### src/rtl/onn_pkg.sv
// Shared constants and FSM encoding for the ONN phase monitor.
// ONN_PHASE_TOL_EN: when defined, a phase may drift by one count and still be "unchanged".
package onn_pkg;

  localparam int N_OSC   = 15;
  localparam int PHASE_W = 4;

`ifdef ONN_PHASE_TOL_EN
  localparam int PHASE_TOL = 1;
`else
  localparam int PHASE_TOL = 0;
`endif

  typedef enum logic [1:0] {
    ST_IDLE,
    ST_MEASURE,
    ST_COMPARE,
    ST_STREAM
  } state_t;

endpackage

### src/rtl/onn_phase_latch.sv
// One oscillator's rising-edge detector: captures the shared phase count on its edge
// and remembers that an edge was seen since the last compare.
module onn_phase_latch
  import onn_pkg::*;
#(
  parameter int PHASE_W = onn_pkg::PHASE_W
) (
  input  logic               i_sclk,
  input  logic               i_rst_n,
  input  logic               i_osc,
  input  logic               i_en,
  input  logic [PHASE_W-1:0] i_cnt,
  input  logic               i_drop,
  input  logic               i_clr_seen,
  output logic [PHASE_W-1:0] o_phase,
  output logic               o_seen
);

  logic               r_osc_d;
  logic [PHASE_W-1:0] r_phase;
  logic               r_seen;
  logic               w_rise;

  assign w_rise = i_osc & ~r_osc_d;

  // Drop outranks a simultaneous edge so a discarded measurement never leaks through.
  always_ff @(posedge i_sclk or negedge i_rst_n) begin
    if (!i_rst_n) begin
      r_osc_d <= 1'b0;
      r_phase <= '0;
      r_seen  <= 1'b0;
    end else begin
      r_osc_d <= i_osc;
      if (i_drop) begin
        r_phase <= '0;
        r_seen  <= 1'b0;
      end else if (i_clr_seen) begin
        r_seen  <= 1'b0;
      end else if (i_en && w_rise) begin
        r_phase <= i_cnt;
        r_seen  <= 1'b1;
      end
    end
  end

  assign o_phase = r_phase;
  assign o_seen  = r_seen;

endmodule

### src/rtl/onn_phase_monitor.sv
// Measures each oscillator's phase against osc_in[0], flags changes on compare and streams
// the stored phases out. Optional macro ONN_PHASE_TOL_EN widens the match tolerance to 1.
module onn_phase_monitor
  import onn_pkg::*;
#(
  parameter int N_OSC   = onn_pkg::N_OSC,
  parameter int PHASE_W = onn_pkg::PHASE_W
) (
  input  logic               sclk,
  input  logic               re_n,
  input  logic [N_OSC-1:0]   osc_in,
  input  logic               full_tick,
  input  logic               drop,
  input  logic               state_cheak,
  input  logic               phi_to_no,
  output logic [N_OSC-1:0]   state_changed,
  output logic               cmp_done,
  output logic               out_valid,
  input  logic               out_ready,
  output logic [3:0]         out_idx,
  output logic [PHASE_W-1:0] out_phase,
  output logic               out_last
);

  localparam logic [PHASE_W:0] L_PERIOD   = {1'b1, {PHASE_W{1'b0}}};
  localparam logic [PHASE_W:0] L_TOL      = (PHASE_W+1)'(PHASE_TOL);
  localparam logic [3:0]       L_LAST_IDX = 4'(N_OSC-1);

  logic [1:0]               r_rst_sync;
  logic                     w_rst_n;
  state_t                   r_state, w_state_next;
  logic [PHASE_W-1:0]       r_cnt, w_cnt_next;
  logic                     r_ref_d, r_cheak_d, r_phi_d;
  logic                     r_seen0, r_cmp_pend;
  logic                     w_ref_rise, w_cheak_rise, w_phi_rise;
  logic                     w_measure, w_compare, w_stream_start, w_beat;
  logic [N_OSC*PHASE_W-1:0] w_cur_phase, r_prev_phase;
  logic [N_OSC-1:0]         w_seen, w_changed, r_state_changed;
  logic                     r_cmp_done, r_out_valid, r_out_last;
  logic [3:0]               r_out_idx, w_idx_inc;
  logic [PHASE_W-1:0]       r_out_phase, w_next_phase;

  function automatic logic [PHASE_W:0] circ_dist(input logic [PHASE_W-1:0] a,
                                                 input logic [PHASE_W-1:0] b);
    logic [PHASE_W:0] d;
    d = (a >= b) ? ({1'b0, a} - {1'b0, b}) : ({1'b0, b} - {1'b0, a});
    return (d > (L_PERIOD - d)) ? (L_PERIOD - d) : d;
  endfunction

  // Reset asserts immediately but releases only on a clock edge.
  always_ff @(posedge sclk or negedge re_n) begin
    if (!re_n) r_rst_sync <= 2'b00;
    else       r_rst_sync <= {r_rst_sync[0], 1'b1};
  end
  assign w_rst_n = r_rst_sync[1];

  assign w_ref_rise     = osc_in[0] & ~r_ref_d;
  assign w_cheak_rise   = state_cheak & ~r_cheak_d;
  assign w_phi_rise     = phi_to_no & ~r_phi_d;
  assign w_measure      = (r_state == ST_MEASURE);
  assign w_compare      = (r_state == ST_COMPARE);
  assign w_stream_start = (r_state == ST_IDLE) && (w_state_next == ST_STREAM);
  assign w_beat         = (r_state == ST_STREAM) && r_out_valid && out_ready;
  assign w_cnt_next     = w_ref_rise ? '0 : r_cnt + 1'b1;
  assign w_idx_inc      = r_out_idx + 4'd1;

  assign w_cur_phase[PHASE_W-1:0] = '0;
  assign w_seen[0]                = r_seen0;

  generate
    for (genvar gi = 1; gi < N_OSC; gi++) begin : g_latch
      onn_phase_latch #(.PHASE_W(PHASE_W)) u_latch (
        .i_sclk     (sclk),
        .i_rst_n    (w_rst_n),
        .i_osc      (osc_in[gi]),
        .i_en       (w_measure),
        .i_cnt      (w_cnt_next),
        .i_drop     (drop),
        .i_clr_seen (w_compare),
        .o_phase    (w_cur_phase[gi*PHASE_W +: PHASE_W]),
        .o_seen     (w_seen[gi])
      );
    end
    for (genvar gi = 0; gi < N_OSC; gi++) begin : g_cmp
      assign w_changed[gi] = ~w_seen[gi] |
        (circ_dist(w_cur_phase[gi*PHASE_W +: PHASE_W], r_prev_phase[gi*PHASE_W +: PHASE_W]) > L_TOL);
    end
  endgenerate

  always_comb begin
    w_next_phase = '0;
    for (int i = 0; i < N_OSC; i++) begin
      if (4'(i) == w_idx_inc) w_next_phase = r_prev_phase[i*PHASE_W +: PHASE_W];
    end
  end

  always_ff @(posedge sclk or negedge w_rst_n) begin
    if (!w_rst_n) r_state <= ST_IDLE;
    else          r_state <= w_state_next;
  end

  // A compare held off by a stream is serviced first on return to IDLE.
  always_comb begin
    w_state_next = r_state;
    case (r_state)
      ST_IDLE: begin
        if (r_cmp_pend || w_cheak_rise) w_state_next = ST_COMPARE;
        else if (w_phi_rise)            w_state_next = ST_STREAM;
        else if (full_tick)             w_state_next = ST_MEASURE;
      end
      ST_MEASURE: begin
        if (w_cheak_rise)    w_state_next = ST_COMPARE;
        else if (!full_tick) w_state_next = ST_IDLE;
      end
      ST_COMPARE: w_state_next = ST_IDLE;
      ST_STREAM:  if (w_beat && r_out_last) w_state_next = ST_IDLE;
      default:    w_state_next = ST_IDLE;
    endcase
  end

  always_ff @(posedge sclk or negedge w_rst_n) begin
    if (!w_rst_n) begin
      r_cnt      <= '0;
      r_ref_d    <= 1'b0;
      r_cheak_d  <= 1'b0;
      r_phi_d    <= 1'b0;
      r_seen0    <= 1'b0;
      r_cmp_pend <= 1'b0;
    end else begin
      r_ref_d   <= osc_in[0];
      r_cheak_d <= state_cheak;
      r_phi_d   <= phi_to_no;
      if (w_measure) r_cnt <= w_cnt_next;
      if (drop)                        r_seen0 <= 1'b0;
      else if (w_compare)              r_seen0 <= 1'b0;
      else if (w_measure && w_ref_rise) r_seen0 <= 1'b1;
      if ((r_state == ST_STREAM) && w_cheak_rise) r_cmp_pend <= 1'b1;
      else if (w_compare)                         r_cmp_pend <= 1'b0;
    end
  end

  always_ff @(posedge sclk or negedge w_rst_n) begin
    if (!w_rst_n) begin
      r_state_changed <= '1;
      r_prev_phase    <= '0;
      r_cmp_done      <= 1'b0;
    end else begin
      r_cmp_done <= w_compare;
      if (w_compare) begin
        r_state_changed <= w_changed;
        r_prev_phase    <= w_cur_phase;
      end
    end
  end

  always_ff @(posedge sclk or negedge w_rst_n) begin
    if (!w_rst_n) begin
      r_out_valid <= 1'b0;
      r_out_idx   <= '0;
      r_out_phase <= '0;
      r_out_last  <= 1'b0;
    end else if (w_stream_start) begin
      r_out_valid <= 1'b1;
      r_out_idx   <= '0;
      r_out_phase <= r_prev_phase[PHASE_W-1:0];
      r_out_last  <= (N_OSC == 1);
    end else if (w_beat) begin
      if (r_out_last) begin
        r_out_valid <= 1'b0;
      end else begin
        r_out_idx   <= w_idx_inc;
        r_out_phase <= w_next_phase;
        r_out_last  <= (w_idx_inc == L_LAST_IDX);
      end
    end
  end

  assign state_changed = r_state_changed;
  assign cmp_done      = r_cmp_done;
  assign out_valid     = r_out_valid;
  assign out_idx       = r_out_idx;
  assign out_phase     = r_out_phase;
  assign out_last      = r_out_last;

endmodule

### config.mk
export PLATFORM = asap7
export DESIGN_NAME = onn_phase_monitor
export DESIGN_NICKNAME = d
export VERILOG_FILES = /design/src/rtl/onn_pkg.sv /design/src/rtl/onn_phase_latch.sv /design/src/rtl/onn_phase_monitor.sv
export SDC_FILE = /design/constraint.sdc
export NUM_CORES = 1
export LEC_CHECK = 0
export BUFFER_PORTS_ARGS = -buffer_cell BUFx2_ASAP7_75t_R
export CORE_MARGIN = 2.5
export CORE_UTILIZATION = 45
export CORNER = TC
export CTS_CLUSTER_DIAMETER = 5
export CTS_CLUSTER_SIZE = 40
export DETAILED_ROUTE_END_ITERATION = 6
export PLACE_DENSITY = 0.7
export SLEW_MARGIN = 20
export SYNTH_ARGS = -nofsm -noshare
export SYNTH_HDL_FRONTEND = slang
export SYNTH_SLANG_ARGS = --single-unit
### constraint.sdc
# times in ps, capacitances in fF
create_clock -name sclk -period 1030 [get_ports sclk]
set_clock_uncertainty 20 [all_clocks]
set_input_delay 154.5 -clock sclk [delete_from_list [all_inputs] [get_ports sclk]]
set_output_delay 154.5 -clock sclk [all_outputs]
set_load 0.5 [all_outputs]
### asap7_excerpts/config.mk
# Excerpt of asap7/config.mk
# The design's config.mk overrides what is set with ?=.
export DONT_USE_CELLS          = *x1p*_ASAP7* *xp*_ASAP7*
export DONT_USE_CELLS          += SDF* ICG*
export IO_PLACER_H             ?= M4
export IO_PLACER_V             ?= M5
export MIN_ROUTING_LAYER       ?= M2
export MIN_CLK_ROUTING_LAYER   ?= M4
export MAX_ROUTING_LAYER       ?= M7
### asap7_excerpts/tech.lef
# Excerpt of asap7/lef/asap7_tech_1x_201209.lef
LAYER M2
  TYPE ROUTING ;
  DIRECTION HORIZONTAL ;
  WIDTH 0.018 ;
  PITCH 0.045 0.036 ;
END M2
LAYER M3
  TYPE ROUTING ;
  DIRECTION VERTICAL ;
  PITCH 0.036 ;
  WIDTH 0.018 ;
END M3
LAYER M4
  TYPE ROUTING ;
  DIRECTION HORIZONTAL ;
  PITCH 0.048 ;
  WIDTH 0.024 ;
END M4
LAYER M5
  TYPE ROUTING ;
  DIRECTION VERTICAL ;
  PITCH 0.048 ;
  WIDTH 0.024 ;
END M5
LAYER M6
  TYPE ROUTING ;
  DIRECTION HORIZONTAL ;
  PITCH 0.064 ;
  WIDTH 0.032 ;
END M6
LAYER M7
  TYPE ROUTING ;
  DIRECTION VERTICAL ;
  PITCH 0.064 ;
  WIDTH 0.032 ;
  TYPE ROUTING ;
  DIRECTION VERTICAL ;
END M7
# Excerpt of asap7/lef/asap7sc7p5t_28_R_1x_220121a.lef
SITE asap7sc7p5t
  CLASS CORE ;
  SIZE 0.054 BY 0.270 ;
END asap7sc7p5t
### asap7_excerpts/setRC.tcl
# Excerpt of asap7/setRC.tcl
# kohm/um and fF/um, for estimates until the routed wires are extracted.
set_layer_rc -layer M2 -resistance 4.62311E-02 -capacitance 1.84542E-01
set_layer_rc -layer M3 -resistance 3.63251E-02 -capacitance 1.53955E-01
set_layer_rc -layer M4 -resistance 2.03083E-02 -capacitance 1.89434E-01
set_layer_rc -layer M5 -resistance 1.93005E-02 -capacitance 1.71593E-01
set_layer_rc -layer M6 -resistance 1.18619E-02 -capacitance 1.76146E-01
set_layer_rc -layer M7 -resistance 1.25311E-02 -capacitance 1.47030E-01
set_wire_rc -signal -resistance 3.23151E-02 -capacitance 1.73323E-01
set_wire_rc -clock -resistance 5.13971E-02 -capacitance 1.44549E-01
### asap7_excerpts/cells.lib
/* Excerpt of the cell library that the flow read, with its values unchanged. Cells: for some kinds
   of gate, the type with the most instances after synthesis (run 1). It also covers part of the
   worst setup path after layout (run 1). Delay tables are given for some arcs of that path. The
   other tables are samples, cut to their first index points. All files have the units and
   conditions of the first. Everything else is left out. */
/* asap7/lib/NLDM/asap7sc7p5t_AO_RVT_TT_nldm_211120.lib.gz */
library (asap7sc7p5t_AO_RVT_TT_nldm_211120) {
  delay_model : table_lookup;
  capacitive_load_unit (1,ff);
  leakage_power_unit : "1pW";
  time_unit : "1ps";
  voltage_unit : "1V";
  nom_temperature : 25;
  nom_voltage : 0.7;
  operating_conditions (PVT_0P7V_25C) {
    process : 1;
    temperature : 25;
    voltage : 0.7;
  }
  cell (AO21x1_ASAP7_75t_R) {
    area : 0.08748;
    leakage_power () {
      value : 121.333;
    }
    pin (Y) {
      direction : output;
      function : "(A1 * A2) + (B)";
    }
    pin (A1) {
      direction : input;
      capacitance : 0.556025;
    }
    pin (A2) {
      direction : input;
      capacitance : 0.57002;
    }
    pin (B) {
      direction : input;
      capacitance : 0.570737;
    }
  }
}
/* asap7/lib/NLDM/asap7sc7p5t_INVBUF_RVT_TT_nldm_220122.lib.gz */
library (asap7sc7p5t_INVBUF_RVT_TT_nldm_211120) {
  lu_table_template (delay_template_7x7_x1) {
    variable_1 : input_net_transition;
    variable_2 : total_output_net_capacitance;
  }
  cell (BUFx2_ASAP7_75t_R) {
    area : 0.0729;
    pin (Y) {
      direction : output;
      function : "A";
      timing () {
        related_pin : "A";
        timing_sense : positive_unate;
        timing_type : combinational;
        cell_fall (delay_template_7x7_x1) {
          index_1 ("5, 10, 20, 40, 80, 160, 320");
          index_2 ("1.44, 2.88, 5.76, 11.52, 23.04, 46.08, 92.16");
          values ( \
            "18.469, 21.5177, 26.7805, 36.4587, 55.2937, 92.8053, 167.651", \
            "20.1543, 23.2247, 28.4881, 38.1668, 57.0363, 94.5265, 169.396", \
            "23.8343, 26.8191, 32.0155, 41.7962, 60.6564, 98.2173, 173.081", \
            "30.2713, 33.4216, 38.7057, 48.4234, 67.1997, 104.667, 179.54", \
            "39.1506, 42.5447, 48.1008, 57.9234, 76.8625, 114.324, 189.127", \
            "51.4428, 55.2048, 61.1634, 71.2342, 90.1515, 127.804, 202.553", \
            "67.8243, 72.1925, 78.8022, 89.4095, 108.375, 145.638, 220.33" \
          );
        }
      }
    }
    pin (A) {
      direction : input;
      capacitance : 0.534279;
    }
  }
  cell (INVx1_ASAP7_75t_R) {
    area : 0.04374;
    leakage_power () {
      value : 51.1588;
    }
    pin (Y) {
      direction : output;
      function : "!A";
    }
    pin (A) {
      direction : input;
      capacitance : 0.619928;
    }
  }
}
/* asap7/lib/NLDM/asap7sc7p5t_SEQ_RVT_TT_nldm_220123.lib */
library (asap7sc7p5t_SEQ_RVT_TT_nldm_220123) {
  lu_table_template (delay_template_7x7) {
    variable_1 : input_net_transition;
    variable_2 : total_output_net_capacitance;
  }
  power_lut_template (passive_power_template_7x1) {
    variable_1 : input_transition_time;
  }
  cell (DFFASRHQNx1_ASAP7_75t_R) {
    area : 0.37908;
    leakage_power () {
      value : 288.555;
    }
    pin (QN) {
      direction : output;
      function : "IQN";
      timing () {
        related_pin : "CLK";
        timing_sense : non_unate;
        timing_type : rising_edge;
        cell_rise (delay_template_7x7) {
          index_1 ("5, 10, 20, 40, 80, 160, 320");
          index_2 ("0.72, 1.44, 2.88, 5.76, 11.52, 23.04, 46.08");
          values ( \
            "51.286, 56.4726, 65.0016, 79.1087, 103.387, 149.391, 240.437", \
            "53.0107, 58.1956, 66.7304, 80.8384, 105.117, 151.12, 242.151", \
            "56.3661, 61.5683, 70.0939, 84.197, 108.496, 154.343, 245.679", \
            "61.9452, 67.1315, 75.668, 89.7751, 114.05, 160.054, 251.087", \
            "69.8395, 75.034, 83.5705, 97.6775, 121.97, 167.944, 259.157", \
            "80.5917, 85.7686, 94.3048, 108.414, 132.658, 178.637, 269.669", \
            "94.6007, 99.7828, 108.309, 122.414, 146.703, 192.672, 283.54" \
          );
        }
      }
    }
    pin (CLK) {
      direction : input;
      capacitance : 0.462899;
      internal_power () {
        when : "(!D * !RESETN * !SETN * !QN)";
        rise_power (passive_power_template_7x1) {
          index_1 ("5, 10, 20");
          values ( \
            "0.267014, 0.264108, 0.259228" \
          );
        }
      }
    }
    pin (D) {
      direction : input;
      capacitance : 0.561679;
    }
    pin (RESETN) {
      direction : input;
      capacitance : 0.73979;
    }
    pin (SETN) {
      direction : input;
      capacitance : 1.07945;
    }
    ff (IQN,IQNN) {
      clear : "!SETN";
      clocked_on : "CLK";
      next_state : "!D";
      preset : "!RESETN";
    }
  }
}
/* asap7/lib/NLDM/asap7sc7p5t_SIMPLE_RVT_TT_nldm_211120.lib.gz */
library (asap7sc7p5t_SIMPLE_RVT_TT_nldm_211120) {
  power_lut_template (power_template_7x7_x1) {
    variable_1 : input_transition_time;
    variable_2 : total_output_net_capacitance;
  }
  cell (AND3x1_ASAP7_75t_R) {
    area : 0.08748;
    leakage_power () {
      value : 100.76;
    }
    pin (Y) {
      direction : output;
      function : "(A * B * C)";
    }
    pin (A) {
      direction : input;
      capacitance : 0.589755;
    }
    pin (B) {
      direction : input;
      capacitance : 0.553015;
    }
    pin (C) {
      direction : input;
      capacitance : 0.55229;
    }
  }
  cell (OR3x1_ASAP7_75t_R) {
    area : 0.08748;
    leakage_power () {
      value : 98.7865;
    }
    pin (Y) {
      direction : output;
      function : "(A) + (B) + (C)";
      internal_power () {
        related_pin : "C";
        rise_power (power_template_7x7_x1) {
          index_1 ("5, 10");
          index_2 ("0.72, 1.44");
          values ( \
            "0.0965984, 0.10064", \
            "0.0930368, 0.0970033" \
          );
        }
      }
    }
    pin (A) {
      direction : input;
      capacitance : 0.591509;
    }
    pin (B) {
      direction : input;
      capacitance : 0.553062;
    }
    pin (C) {
      direction : input;
      capacitance : 0.553348;
    }
  }
}
# The excerpt's cells in the synthesized netlist (run 1)
# synth_cells_by_type
lib_cell	count	total_area_um2
DFFASRHQNx1	179	67.855
INVx1	111	4.855
OR3x1	79	6.911
AND3x1	77	6.736
AO21x1	68	5.949
BUFx2	39	2.843
other types (29)	302	35.269
all cells	855	130.418

# Slew, load and delay along the final worst setup path (run 1)
# Extracted parasitics: loads include the wires, and delays are computed at the effective capacitance, not at the whole load.
# layout_path_start
path_type	register -> output
launch_clock_arrival_ps	86.0
# layout_path_arcs
lib_cell	arc	edges	wire_delay_in_ps	input_transition_ps	load_fF	cell_delay_ps	t_out_ps
DFFASRHQNx1	CLK to QN	rise to rise	0.0	18.5	19.39	135.5	221.6
INVx2	A to Y	rise to fall	8.3	191.4	7.77	52.6	282.5
BUFx2	A to Y	fall to fall	0.4	68.7	0.73	35.0	317.9
# layout_path_end
t_arrival_ps	318.0
required_ps	855.5
setup_slack_ps	537.5

==> run metrics, run 1 <==
vias per inst roughly 7.1; max cap viols 0; DRC Markers 0; crit share post-route 0.4782; Seq/Total Area, Yosys 0.5203; Post-CTS Hold Buffers 0; Worst Setup SP out_idx[1]$_DFFE_PN0P_; drt pass-1 iters 4; Fillers 1473; Synth Area per Inst roughly 0.15 sq um; gr ovfl total 0; drt wl/cell approximately 2.2 um; HP Class register to register; most frequent cells in the layout TIEHIx1, DFFASRHQNx1, INVx1; drt total wl 2643 um; CTS HTree Levels 4; Cell Rows 62; Sw Share 0.3902; DR vias approximately 8500; Worst EP required between 800 and 900 ps; Min Hold Slack 26.11 ps; synthesis-stage register bit count 179; Worst-Margin Slew about 210 ps; Max Slew Vio Count 0; chip width around 22 um; leakage power total 99.24 nW; Post-Syn Area 130.4 sq um; Max Fclk 2.030 GHz; Final Core Density 0.5254; Pwr per Cell Area 5275 nW/um^2; Layout area overhead 14.34%; Crit Path Max Fanout 20; total power 0.0007866 W; cell-internal power around 0.00048 W; ANT cells 0; minimum clock period 492.5 ps; Synth cell types 35; Worst-Skew Late Latency 89 ps; ys async rst share 1.000; post-synthesis cell count 855; Core ar. 283.8 sq um; clock slew at reported path FFs 19 ps; CTS root buffer BUFx4; ys flop type DFFASRHQNx1; Die ar. about 490 sq um; dpl hpwl 1726 um; final hold vios 0; post-route ant nets 0; Crit. End Element output port; postcts setup bufs 0; final layout net count around 1100; Clock power frac 0.228; slew margin rel. 0.3381; Die Height 22.02 um; clk buf depth 2; FF-to-FF Start r_state[1]$_DFF_PN0_; RSZ-0062 raised after global routing false; iteration-0 DRC count of the detailed router 289; Setup CP Type register to output port; first-pass GRT wire length 4129 um; Initial Util 0.4595; setup tns final 0 ps; Final Setup Violations 0; Arrival @ worst endpoint 318 ps; CTS buffer count 17; vias in the first global route 7627; run status finished clean; IO Pins 48; count of port buffers added during placement 47; Yosys warning count 1; share of layout cells above drive strength 1 0.2211; CTS tree done; Psw 0.0003069 W; HP Start r_rst_sync[0]$_DFF_PN0_; PostCTS Resize Cnt 0; GPL Wtd Cong 0.5316; Critical Path Start Type register; total track usage 0.06664; pin count of the biggest net entering global routing 89; leading cell type in the layout, fill and taps excluded TIEHIx1; sequential power share 0.383; Comb power frac 0.389; highest ir drop seen on vdd 0.001761 V; # clock sinks 179
-- logic make-up (layout without fill, tap and decap cells) --
kind of cell           count (synthesis)  count (layout)  share of synthesized area
AO/OA/AOI/OAI                        203             203                     0.1646
other                                  1             180                  0.0003354
AND/OR/NAND/NOR                      249             249                     0.1741
buffers and inverters                164             202                    0.06819
flip-flops                           179             179                     0.5203
XOR/XNOR                              59              59                    0.07255
-- registers in the layout, indices dropped and copies added, names as in the netlist --
signal                   cells
r_rst_sync                   2
out_idx                      4
r_seen0                      1
r_phi_d                      1
out_phase                    4
r_state                      2
r_cheak_d                    1
g_latch.u_latch.o_seen      14
g_latch.u_latch.o_phase     56
r_prev_phase                56
r_cmp_pend                   1
r_ref_d                      1
out_valid                    1
cmp_done                     1
out_last                     1
g_latch.u_latch.r_osc_d     14
r_cnt                        4
state_changed               15
-- cell usage after synthesis (all sizes together), types with 9 or more instances --
master     count  share of area
AND2          11         0.0078
AND3          83          0.056
AO21          72          0.049
AOI21         49          0.044
BUF           47          0.028
DFFASRHQN    179           0.52
INV          117          0.040
NAND2         34          0.023
OA21          33          0.026
OA211         21          0.019
OAI21          9         0.0080
OR3           79          0.053
OR4           21          0.016
XOR2          57          0.070
-- layer usage --
layer	share of wire	vias up	wire (um)	track usage
M5	0.025	0	65	0.01593
M1	-	3111	-	-
M2	0.39	4913	1041	0.1583
M3	0.49	465	1289	0.1300
M7	0	-	0	0
M6	0	0	0	0
M4	0.093	50	247	0.02129
-- per-stage QoR --
step	worst slack [ps]	cells	area, sq um
3_5_place_dp	512.8	1164	142.3
5_1_grt	524.1	1196	149.1
4_1_cts	536.0	1196	149.1
3_3_place_gp	517.0	1164	142.3
6_report	537.5	1196	149.1
2_1_floorplan	256.8	1034	138.2
-- power groups by stage --
stage | Sequential, W | Combinational (W) | Clock (W)
final | 0.000302 | 0.000306 | 0.000179
after floorplan | 0.000287 | 0.000286 | 0
after global routing | 0.000306 | 0.000322 | 0.000186
after CTS | 0.000302 | 0.000307 | 0.000180
after global placement | 0.000305 | 0.000304 | 0
after detailed placement | 0.000306 | 0.000307 | 0
-- worst max-delay path: stages (launching register included) --
cell	delay [ps]
DFFASRHQNx1	136
INVx2	53
BUFx2	35
-- cell type report --
| class | count | area [sq um] | area share |
|---|---|---|---|
| inverter | 117 | 5.249 | 0.03520 |
| tie | 180 | 7.873 | 0.05280 |
| timing repair buffer | 53 | 4.068 | 0.02728 |
| tap | 124 | 3.616 | 0.02425 |
| clock buffer | 20 | 3.951 | 0.02650 |
| clock inverter | 12 | 2.887 | 0.01936 |
| sequential | 179 | 67.86 | 0.4550 |
| multi-input combinational | 511 | 53.63 | 0.3596 |
-- final timing paths --
kind,slack [ps],cells past startpoint,to
worst max-delay path,537,2,out_idx[1]
worst min-delay path,26,1,r_rst_sync[1]$_DFF_PN0_
worst max register to register,600,6,r_prev_phase[41]$_DFFE_PN0P_
max in group asynchronous,733,2,state_changed[8]$_DFFE_PN1P_
min in group asynchronous,32,1,r_rst_sync[0]$_DFF_PN0_
worst min register to register,26,1,r_rst_sync[1]$_DFF_PN0_
(Power assumes the default switching activity.)
==> run 2: changes to the inputs <==
--- a/config.mk
+++ b/config.mk
@@ -12,7 +12,7 @@
 export CTS_CLUSTER_DIAMETER = 5
 export CTS_CLUSTER_SIZE = 40
 export DETAILED_ROUTE_END_ITERATION = 6
-export PLACE_DENSITY = 0.7
+export PLACE_DENSITY = 0.72
 export SLEW_MARGIN = 20
 export SYNTH_ARGS = -nofsm -noshare
 export SYNTH_HDL_FRONTEND = slang
==> constraint.sdc (replaced) <==
# times in ps, capacitances in fF
create_clock -name sclk -period 420 [get_ports sclk]
set_clock_uncertainty 20 [all_clocks]
set_input_delay 63 -clock sclk [delete_from_list [all_inputs] [get_ports sclk]]
set_output_delay 63 -clock sclk [all_outputs]
set_load 0.5 [all_outputs]
==> run 2 against run 1 <==
  * Global-route usage rose by 0.15 points
  * Sequential cell count unchanged
  * Cell area rose by 2.6%
  * Register-to-register slack got worse by 530 ps
  * Clock power is 120% higher
  * Critical path depth increased by 2
  * Sequential power rose by 140%
  * Clock-buffer cell count is 2 higher
==> run metrics, run 2 (synthesis gave the netlist of run 1 again) <==
run status finished clean (unchanged); M3 wire length 1339 um (was 1289 um); CTS root buffer BUFx4 (unchanged); vias in the first global route 8013 (was 7627); PostCTS Resize Cnt 0 (unchanged); count of port buffers added during placement 47 (unchanged); CP cell instances NAND2x1, INVx2, NAND2x1, OA21x2 (was INVx2, BUFx2); Die Height 22.02 um (unchanged); Layout area overhead 17.28% (was 14.34%); DRC Markers 0 (unchanged); # clock sinks 179 (unchanged); post-route ant nets 0 (unchanged); RSZ-0062 raised after global routing false (unchanged); vias per inst 7.072 (was 7.140); placed cell area 143.6 sq um (was 142.3 sq um); final hold vios 0 (unchanged); clock slew at reported path FFs 18 ps (was 19 ps); Pwr per Cell Area 12470 nW/um^2 (was 5275 nW/um^2); chip width 22.02 um (unchanged); dpl hpwl 1812 um (was 1726 um); CP max-delay cell DFFASRHQNx1 (unchanged); ANT cells 0 (unchanged); most frequent cells in the layout TIEHIx1, DFFASRHQNx1, INVx1 (unchanged); Cell Rows 62 (unchanged); Max stage delay on crit path 103 ps (was 136 ps); GPL Wtd Cong 0.5376 (was 0.5316); drt pass-1 iters 4 (unchanged); CTS HTree Levels 4 (unchanged); Initial Util 0.4595 (unchanged); share of layout cells above drive strength 1 0.2669 (was 0.2211); Max Fclk 2.877 GHz; DR vias 8932 (was 8539); design area 153.0 sq um (was 149.1 sq um); iteration-0 DRC count of the detailed router 254 (was 289); CTS tree done (unchanged); setup tns final 0 ps (unchanged); leakage power total 104.1 nW (was 99.24 nW); Post-CTS Hold Buffers 55 (was 0); postcts setup bufs 0 (unchanged); slew margin rel. 0.4562 (was 0.3381); Crit. End Element register (was output port); max cap viols 0 (unchanged); clk buf depth 2 (unchanged); register area 67.86 sq um (unchanged); Max Slew Vio Count 0 (unchanged); drt total wl 2719 um (was 2643 um); Critical Path Start Type register (unchanged); most frequent CP cell NAND2x1; Crit Path Max Fanout 34 (was 20); CTS buffer count 17 (unchanged); Worst-Skew Late Latency 87 ps (was 89 ps); IO Pins 48 (unchanged); minimum clock period 347.6 ps; Fillers 1485 (was 1473); Worst-Margin Slew 174.0 ps (was 211.8 ps); crit share post-route 0.8277; Die ar. 485.1 sq um (unchanged); Setup CP Type register to register (was register to output port); Arrival @ worst endpoint 392 ps (was 318 ps); Worst EP required 465 ps (was 856 ps); multi-input logic area 53.63 sq um (unchanged); Core ar. 283.8 sq um (unchanged); HP Class input port to async pin (was register to register); gr ovfl total 0 (unchanged); pin count of the biggest net entering global routing 57 (was 89); highest ir drop seen on vdd 0.004691 V (was 0.001761 V); final layout net count 1149 (was 1081); Final Setup Violations 0 (unchanged); leading cell type in the layout, fill and taps excluded TIEHIx1 (unchanged); drt wl/cell 2.153 um (was 2.210 um); first-pass GRT wire length 4284 um (was 4129 um); total track usage 0.06818 (was 0.06664); WL M2 1054 um (was 1041 um); M4 wire length 282 um (was 247 um)
## run 2: critical path: cells and delay by family (launching register included)
kind / cells / cell delay (ps)
DFF: 1 / 103
and+or+nand+nor: 2 / 88
buffers and inverters: 1 / 75
AOI/OAI and AO/OA: 1 / 26
## run 2: stage by stage
| step | utilization | hold WS (ps) | instances | power [W] | setup slack, ps |
|---|---|---|---|---|---|
| after global placement | 0.5060 | 27.60 | 1177 | 0.001497 | 87.24 |
| final | 0.5389 | 4.852 | 1263 | 0.001907 | 72.37 |
| after floorplan | - | 21.84 | 1034 | 0.001404 | 96.36 |
| after detailed placement | 0.5060 | 27.72 | 1177 | 0.001506 | 80.96 |
| after global routing | 0.5389 | 2.559 | 1263 | 0.001972 | 64.75 |
| after CTS | 0.5389 | 2.910 | 1263 | 0.001910 | 77.21 |
## run 2: routing by layer
layer	global-route usage	part of all wire
M5	0.01164	0.015
M7	0	0
M4	0.01760	0.10
M6	0	0
M3	0.1349	0.49
M2	0.1676	0.39
## run 2: worst paths after layout
| kind | from | end | slack, ps | cells past startpoint |
|---|---|---|---|---|
| worst min register to register | r_rst_sync[0]$_DFF_PN0_ | r_rst_sync[1]$_DFF_PN0_ | 27 | 1 |
| worst max register to register | r_state[0]$_DFF_PN0_ | r_prev_phase[5]$_DFFE_PN0P_ | 72 | 4 |
| worst min-delay path | re_n | r_rst_sync[0]$_DFF_PN0_ | 5 | 5 |
| max in group asynchronous | r_rst_sync[1]$_DFF_PN0_ | r_prev_phase[32]$_DFFE_PN0P_ | 164 | 3 |
| min in group sclk | osc_in[10] | g_latch[10].u_latch.r_osc_d$_DFF_PN0_ | 9 | 4 |
| worst max-delay path | r_state[0]$_DFF_PN0_ | r_prev_phase[5]$_DFFE_PN0P_ | 72 | 4 |
## run 2: layout make-up
class	count	share of cell area
flip-flops and latches	179	0.4436
multi-input cells	511	0.3506
repair buffers	121	0.06139
tie cells	180	0.05147
inverters	117	0.03441
clock buffers	22	0.02659
well taps	124	0.02364
clock inverters	9	0.008293
## run 2: power by group
part	switching (W)	leakage, nW	internal, W	total, W
clock	0.000192	6.98	0.000208	0.000400
combinational	0.000386	67.9	0.000389	0.000775
sequential	0.000149	29.3	0.000583	0.000732
==> run 3: changes to the inputs <==
--- a/config.mk
+++ b/config.mk
@@ -5,6 +5,7 @@
 export SDC_FILE = /design/constraint.sdc
 export NUM_CORES = 1
 export LEC_CHECK = 0
+export ABC_AREA = 1
 export BUFFER_PORTS_ARGS = -buffer_cell BUFx2_ASAP7_75t_R
 export CORE_MARGIN = 2.5
 export CORE_UTILIZATION = 45
@@ -12,7 +13,7 @@
 export CTS_CLUSTER_DIAMETER = 5
 export CTS_CLUSTER_SIZE = 40
 export DETAILED_ROUTE_END_ITERATION = 6
-export PLACE_DENSITY = 0.72
+export PLACE_DENSITY = 0.7
 export SLEW_MARGIN = 20
 export SYNTH_ARGS = -nofsm -noshare
 export SYNTH_HDL_FRONTEND = slang
==> constraint.sdc (replaced) <==
# times in ps, capacitances in fF
create_clock -name sclk -period 340 [get_ports sclk]
set_clock_uncertainty 20 [all_clocks]
set_input_delay 51 -clock sclk [delete_from_list [all_inputs] [get_ports sclk]]
set_output_delay 51 -clock sclk [all_outputs]
set_load 0.5 [all_outputs]
==> run 3 against run 2 <==
  * Register-to-register slack lost 41 ps
  * Clock-buffer cell count shrank 2
  * Total power grew 9.1%
  * Synthesized cell count grew 3.9%
  * Worst hold slack lost 0.32 ps
==> run metrics, run 3 <==
CP top delay family simple AND/OR/NAND/NOR gates (was flip-flops); clk buf depth 2 (unchanged); synthesis-stage register bit count 179 (unchanged); Max Fclk 3.245 GHz (was 2.877 GHz); Die Height 22.15 um (was 22.02 um); RSZ-0062 raised after global routing false (unchanged); design area 158.6 sq um (was 153.0 sq um); Critical Path Start Type register (unchanged); leading cell type in the layout, fill and taps excluded TIEHIx1 (unchanged); leakage power total 114.0 nW (was 104.1 nW); Crit. End Element register (unchanged); Arrival @ worst endpoint 352 ps (was 392 ps); final layout net count 1225 (was 1149); sequential power share 0.348 (was 0.384); Synth Area per Inst 0.1491 sq um (was 0.1525 sq um); Seq/Total Area, Yosys 0.5126 (was 0.5203); final hold vios 0 (unchanged); CP max-delay cell DFFASRHQNx1 (unchanged); post-route ant nets 0 (unchanged); first-pass GRT wire length 4211 um (was 4284 um); Initial Util 0.4634 (was 0.4595); WL M2 1041 um (was 1054 um); Synth cell types 37 (was 35); chip width 22.15 um (was 22.02 um); drt total wl 2678 um (was 2719 um); post-synthesis cell count 888 (was 855); Worst Setup SP r_state[1]$_DFF_PN0_ (was r_state[0]$_DFF_PN0_); Cell Rows 62 (unchanged); Synth area leaders DFFASRHQNx1, AO21x1, NOR2x1 (was DFFASRHQNx1, XOR2x2, OR3x1); reg2reg setup slack 32 ps (was 72 ps); run status finished clean (unchanged); minimum clock period 308.1 ps (was 347.6 ps); FF-to-FF Start r_state[1]$_DFF_PN0_ (was r_state[0]$_DFF_PN0_); Cells on Worst Hold Path 4; Comb power frac 0.409 (was 0.406); CTS tree done (unchanged); M3 wire length 1349 um (was 1339 um); Max Slew Vio Count 0 (unchanged); Sw Share 0.3991 (was 0.3816); Final Setup Violations 0 (unchanged); top-area cell type share of the netlist area 0.5126 (was 0.5203); Buf/Inv on CP 1 (unchanged); ys flop type DFFASRHQNx1 (unchanged); total power 0.002082 W (was 0.001907 W); CTS root buffer BUFx4 (unchanged); dpl hpwl 1945 um (was 1812 um); crit share post-route 0.9063 (was 0.8277); clock slew at reported path FFs 17 ps (was 18 ps); postcts setup bufs 0 (unchanged); most frequent cell after synthesis DFFASRHQNx1 (unchanged); gr ovfl total 0 (unchanged); Worst R2R End out_idx[2]$_DFFE_PN0P_ (was r_prev_phase[5]$_DFFE_PN0P_); vias per inst 6.652 (was 7.072); IO Pins 48 (unchanged); count of port buffers added during placement 47 (unchanged); vias in the first global route 8010 (was 8013); top layer in use M5 (unchanged); Setup CP Type register to register (unchanged); placed cell area 147.8 sq um (was 143.6 sq um); pin count of the biggest net entering global routing 40 (was 57); max cap viols 0 (unchanged); Worst-Skew Late Latency 87 ps (about the same); Max stage delay on crit path 69 ps (was 103 ps); Die ar. 490.7 sq um (was 485.1 sq um); Pwr per Cell Area 13130 nW/um^2 (was 12470 nW/um^2); most frequent cells in the layout TIEHIx1, DFFASRHQNx1, INVx1 (unchanged); CTS HTree Levels 4 (unchanged); ys async rst share 1.000 (unchanged); Crit Path Max Fanout 6 (was 34); CP cell instances BUFx3, NOR2x2, AND3x4, NAND2x2, NAND2x1, NAND3x2, NAND2x2, NAND2x2, OAI22x1 (was NAND2x1, INVx2, NAND2x1, OA21x2); M4 wire length 246 um (was 282 um); DR vias 8914 (was 8932); total track usage 0.06707 (was 0.06818); Post-Syn Area 132.4 sq um (was 130.4 sq um); iteration-0 DRC count of the detailed router 240 (was 254); HP Class input port to register (was input port to async pin); HP Start out_ready; Yosys top cell by area DFFASRHQNx1 (unchanged); Hold Path End out_valid$_DFFE_PN0P_; # clock sinks 179 (unchanged); GPL Wtd Cong 0.5856 (was 0.5376); CTS buffer count 17 (unchanged); Core ar. 285.7 sq um (was 283.8 sq um); Layout area overhead 19.80% (was 17.28%); Psw 0.0008308 W (was 0.0007278 W); drt pass-1 iters 4 (unchanged); Worst-Margin Slew 125.1 ps (was 174.0 ps); Min Hold Slack 4.529 ps (was 4.852 ps); DRC Markers 0 (unchanged); R2R cell count 9 (was 4); most frequent CP cell NAND2x2 (was NAND2x1); Yosys warning count 1 (unchanged); Clock power frac 0.242 (was 0.210); ANT cells 0 (unchanged); highest ir drop seen on vdd 0.004298 V (was 0.004691 V); slew margin rel. 0.6091 (was 0.4562); drt wl/cell 1.999 um (was 2.153 um); cell-internal power 0.001251 W (was 0.001179 W); share of layout cells above drive strength 1 0.2656 (was 0.2669); Worst EP required 384 ps (was 465 ps); leading cell types by count after synthesis DFFASRHQNx1, INVx1, AO21x1, NOR2x1, NAND2x1 (was DFFASRHQNx1, INVx1, OR3x1, AND3x1, AO21x1); setup tns final 0 ps (unchanged)
[run 3: per-layer routing]
layer	track usage	vias up
M2	0.1609	5071
M7	0	-
M5	0.01300	0
M3	0.1381	461
M6	0	0
M4	0.01340	51
M1	-	3331
[run 3: worst max path at each step]
| stage | slack (ps) | cells past startpoint | end |
|---|---|---|---|
| finish | 32 | 9 | out_idx[2]$_DFFE_PN0P_ |
| global route | 16 | 9 | out_idx[2]$_DFFE_PN0P_ |
| CTS | 29 | 9 | out_idx[2]$_DFFE_PN0P_ |
| detailed placement | 31 | 9 | out_idx[1]$_DFFE_PN0P_ |
| global placement | 30 | 9 | out_idx[0]$_DFFE_PN0P_ |
| floorplan | 16 | 1 | state_changed[0]$_DFFE_PN1P_ |
[run 3: metrics by stage]
| step | setup slack [ps] | util | cells |
|---|---|---|---|
| 2_1_floorplan | 16.36 | - | 1067 |
| 3_3_place_gp | 30.04 | 0.5173 | 1234 |
| 3_5_place_dp | 31.13 | 0.5173 | 1234 |
| 4_1_cts | 29.05 | 0.5552 | 1340 |
| 5_1_grt | 16.04 | 0.5552 | 1340 |
| 6_report | 31.86 | 0.5552 | 1340 |
[run 3: cells by family (layout without fill, tap and decap cells)]
group | Yosys count | count (layout) | share of synthesized area
buffers and inverters | 183 | 332 | 0.07236
xor gates and xnor gates | 41 | 41 | 0.04968
DFF | 179 | 179 | 0.5126
and+or+nand+nor | 277 | 277 | 0.2055
other | 1 | 180 | 0.0003304
AOI/OAI and AO/OA | 207 | 207 | 0.1595
[run 3: cell type report]
cell class / count / area (sq um)
fill: 1500 / 127.1
sequential: 179 / 67.86
multi-input combinational: 525 / 54.89
timing repair buffer: 155 / 12.38
tie: 180 / 7.873
inverter: 145 / 6.532
clock buffer: 20 / 3.820
tap: 124 / 3.616
clock inverter: 12 / 1.618
[run 3: what timing repair did]
action	4_1_cts	5_1_grt
gates resized for setup	0	0
hold buffers	74	0
hold endpoints to repair	67	0
[run 3: power groups by stage]
stage	logic, W	clock network, W	registers (W)
2_1_floorplan	0.000691	0	0.000721
3_3_place_gp	0.000837	0	0.000735
3_5_place_dp	0.000842	0	0.000737
4_1_cts	0.000859	0.000508	0.000725
5_1_grt	0.000899	0.000525	0.000732
6_report	0.000852	0.000505	0.000725
[run 3: worst min-delay path, stage by stage]
cell     delay (ps)
BUFx2            14
AND3x4           28
NAND2x2           9
AO22x1           21
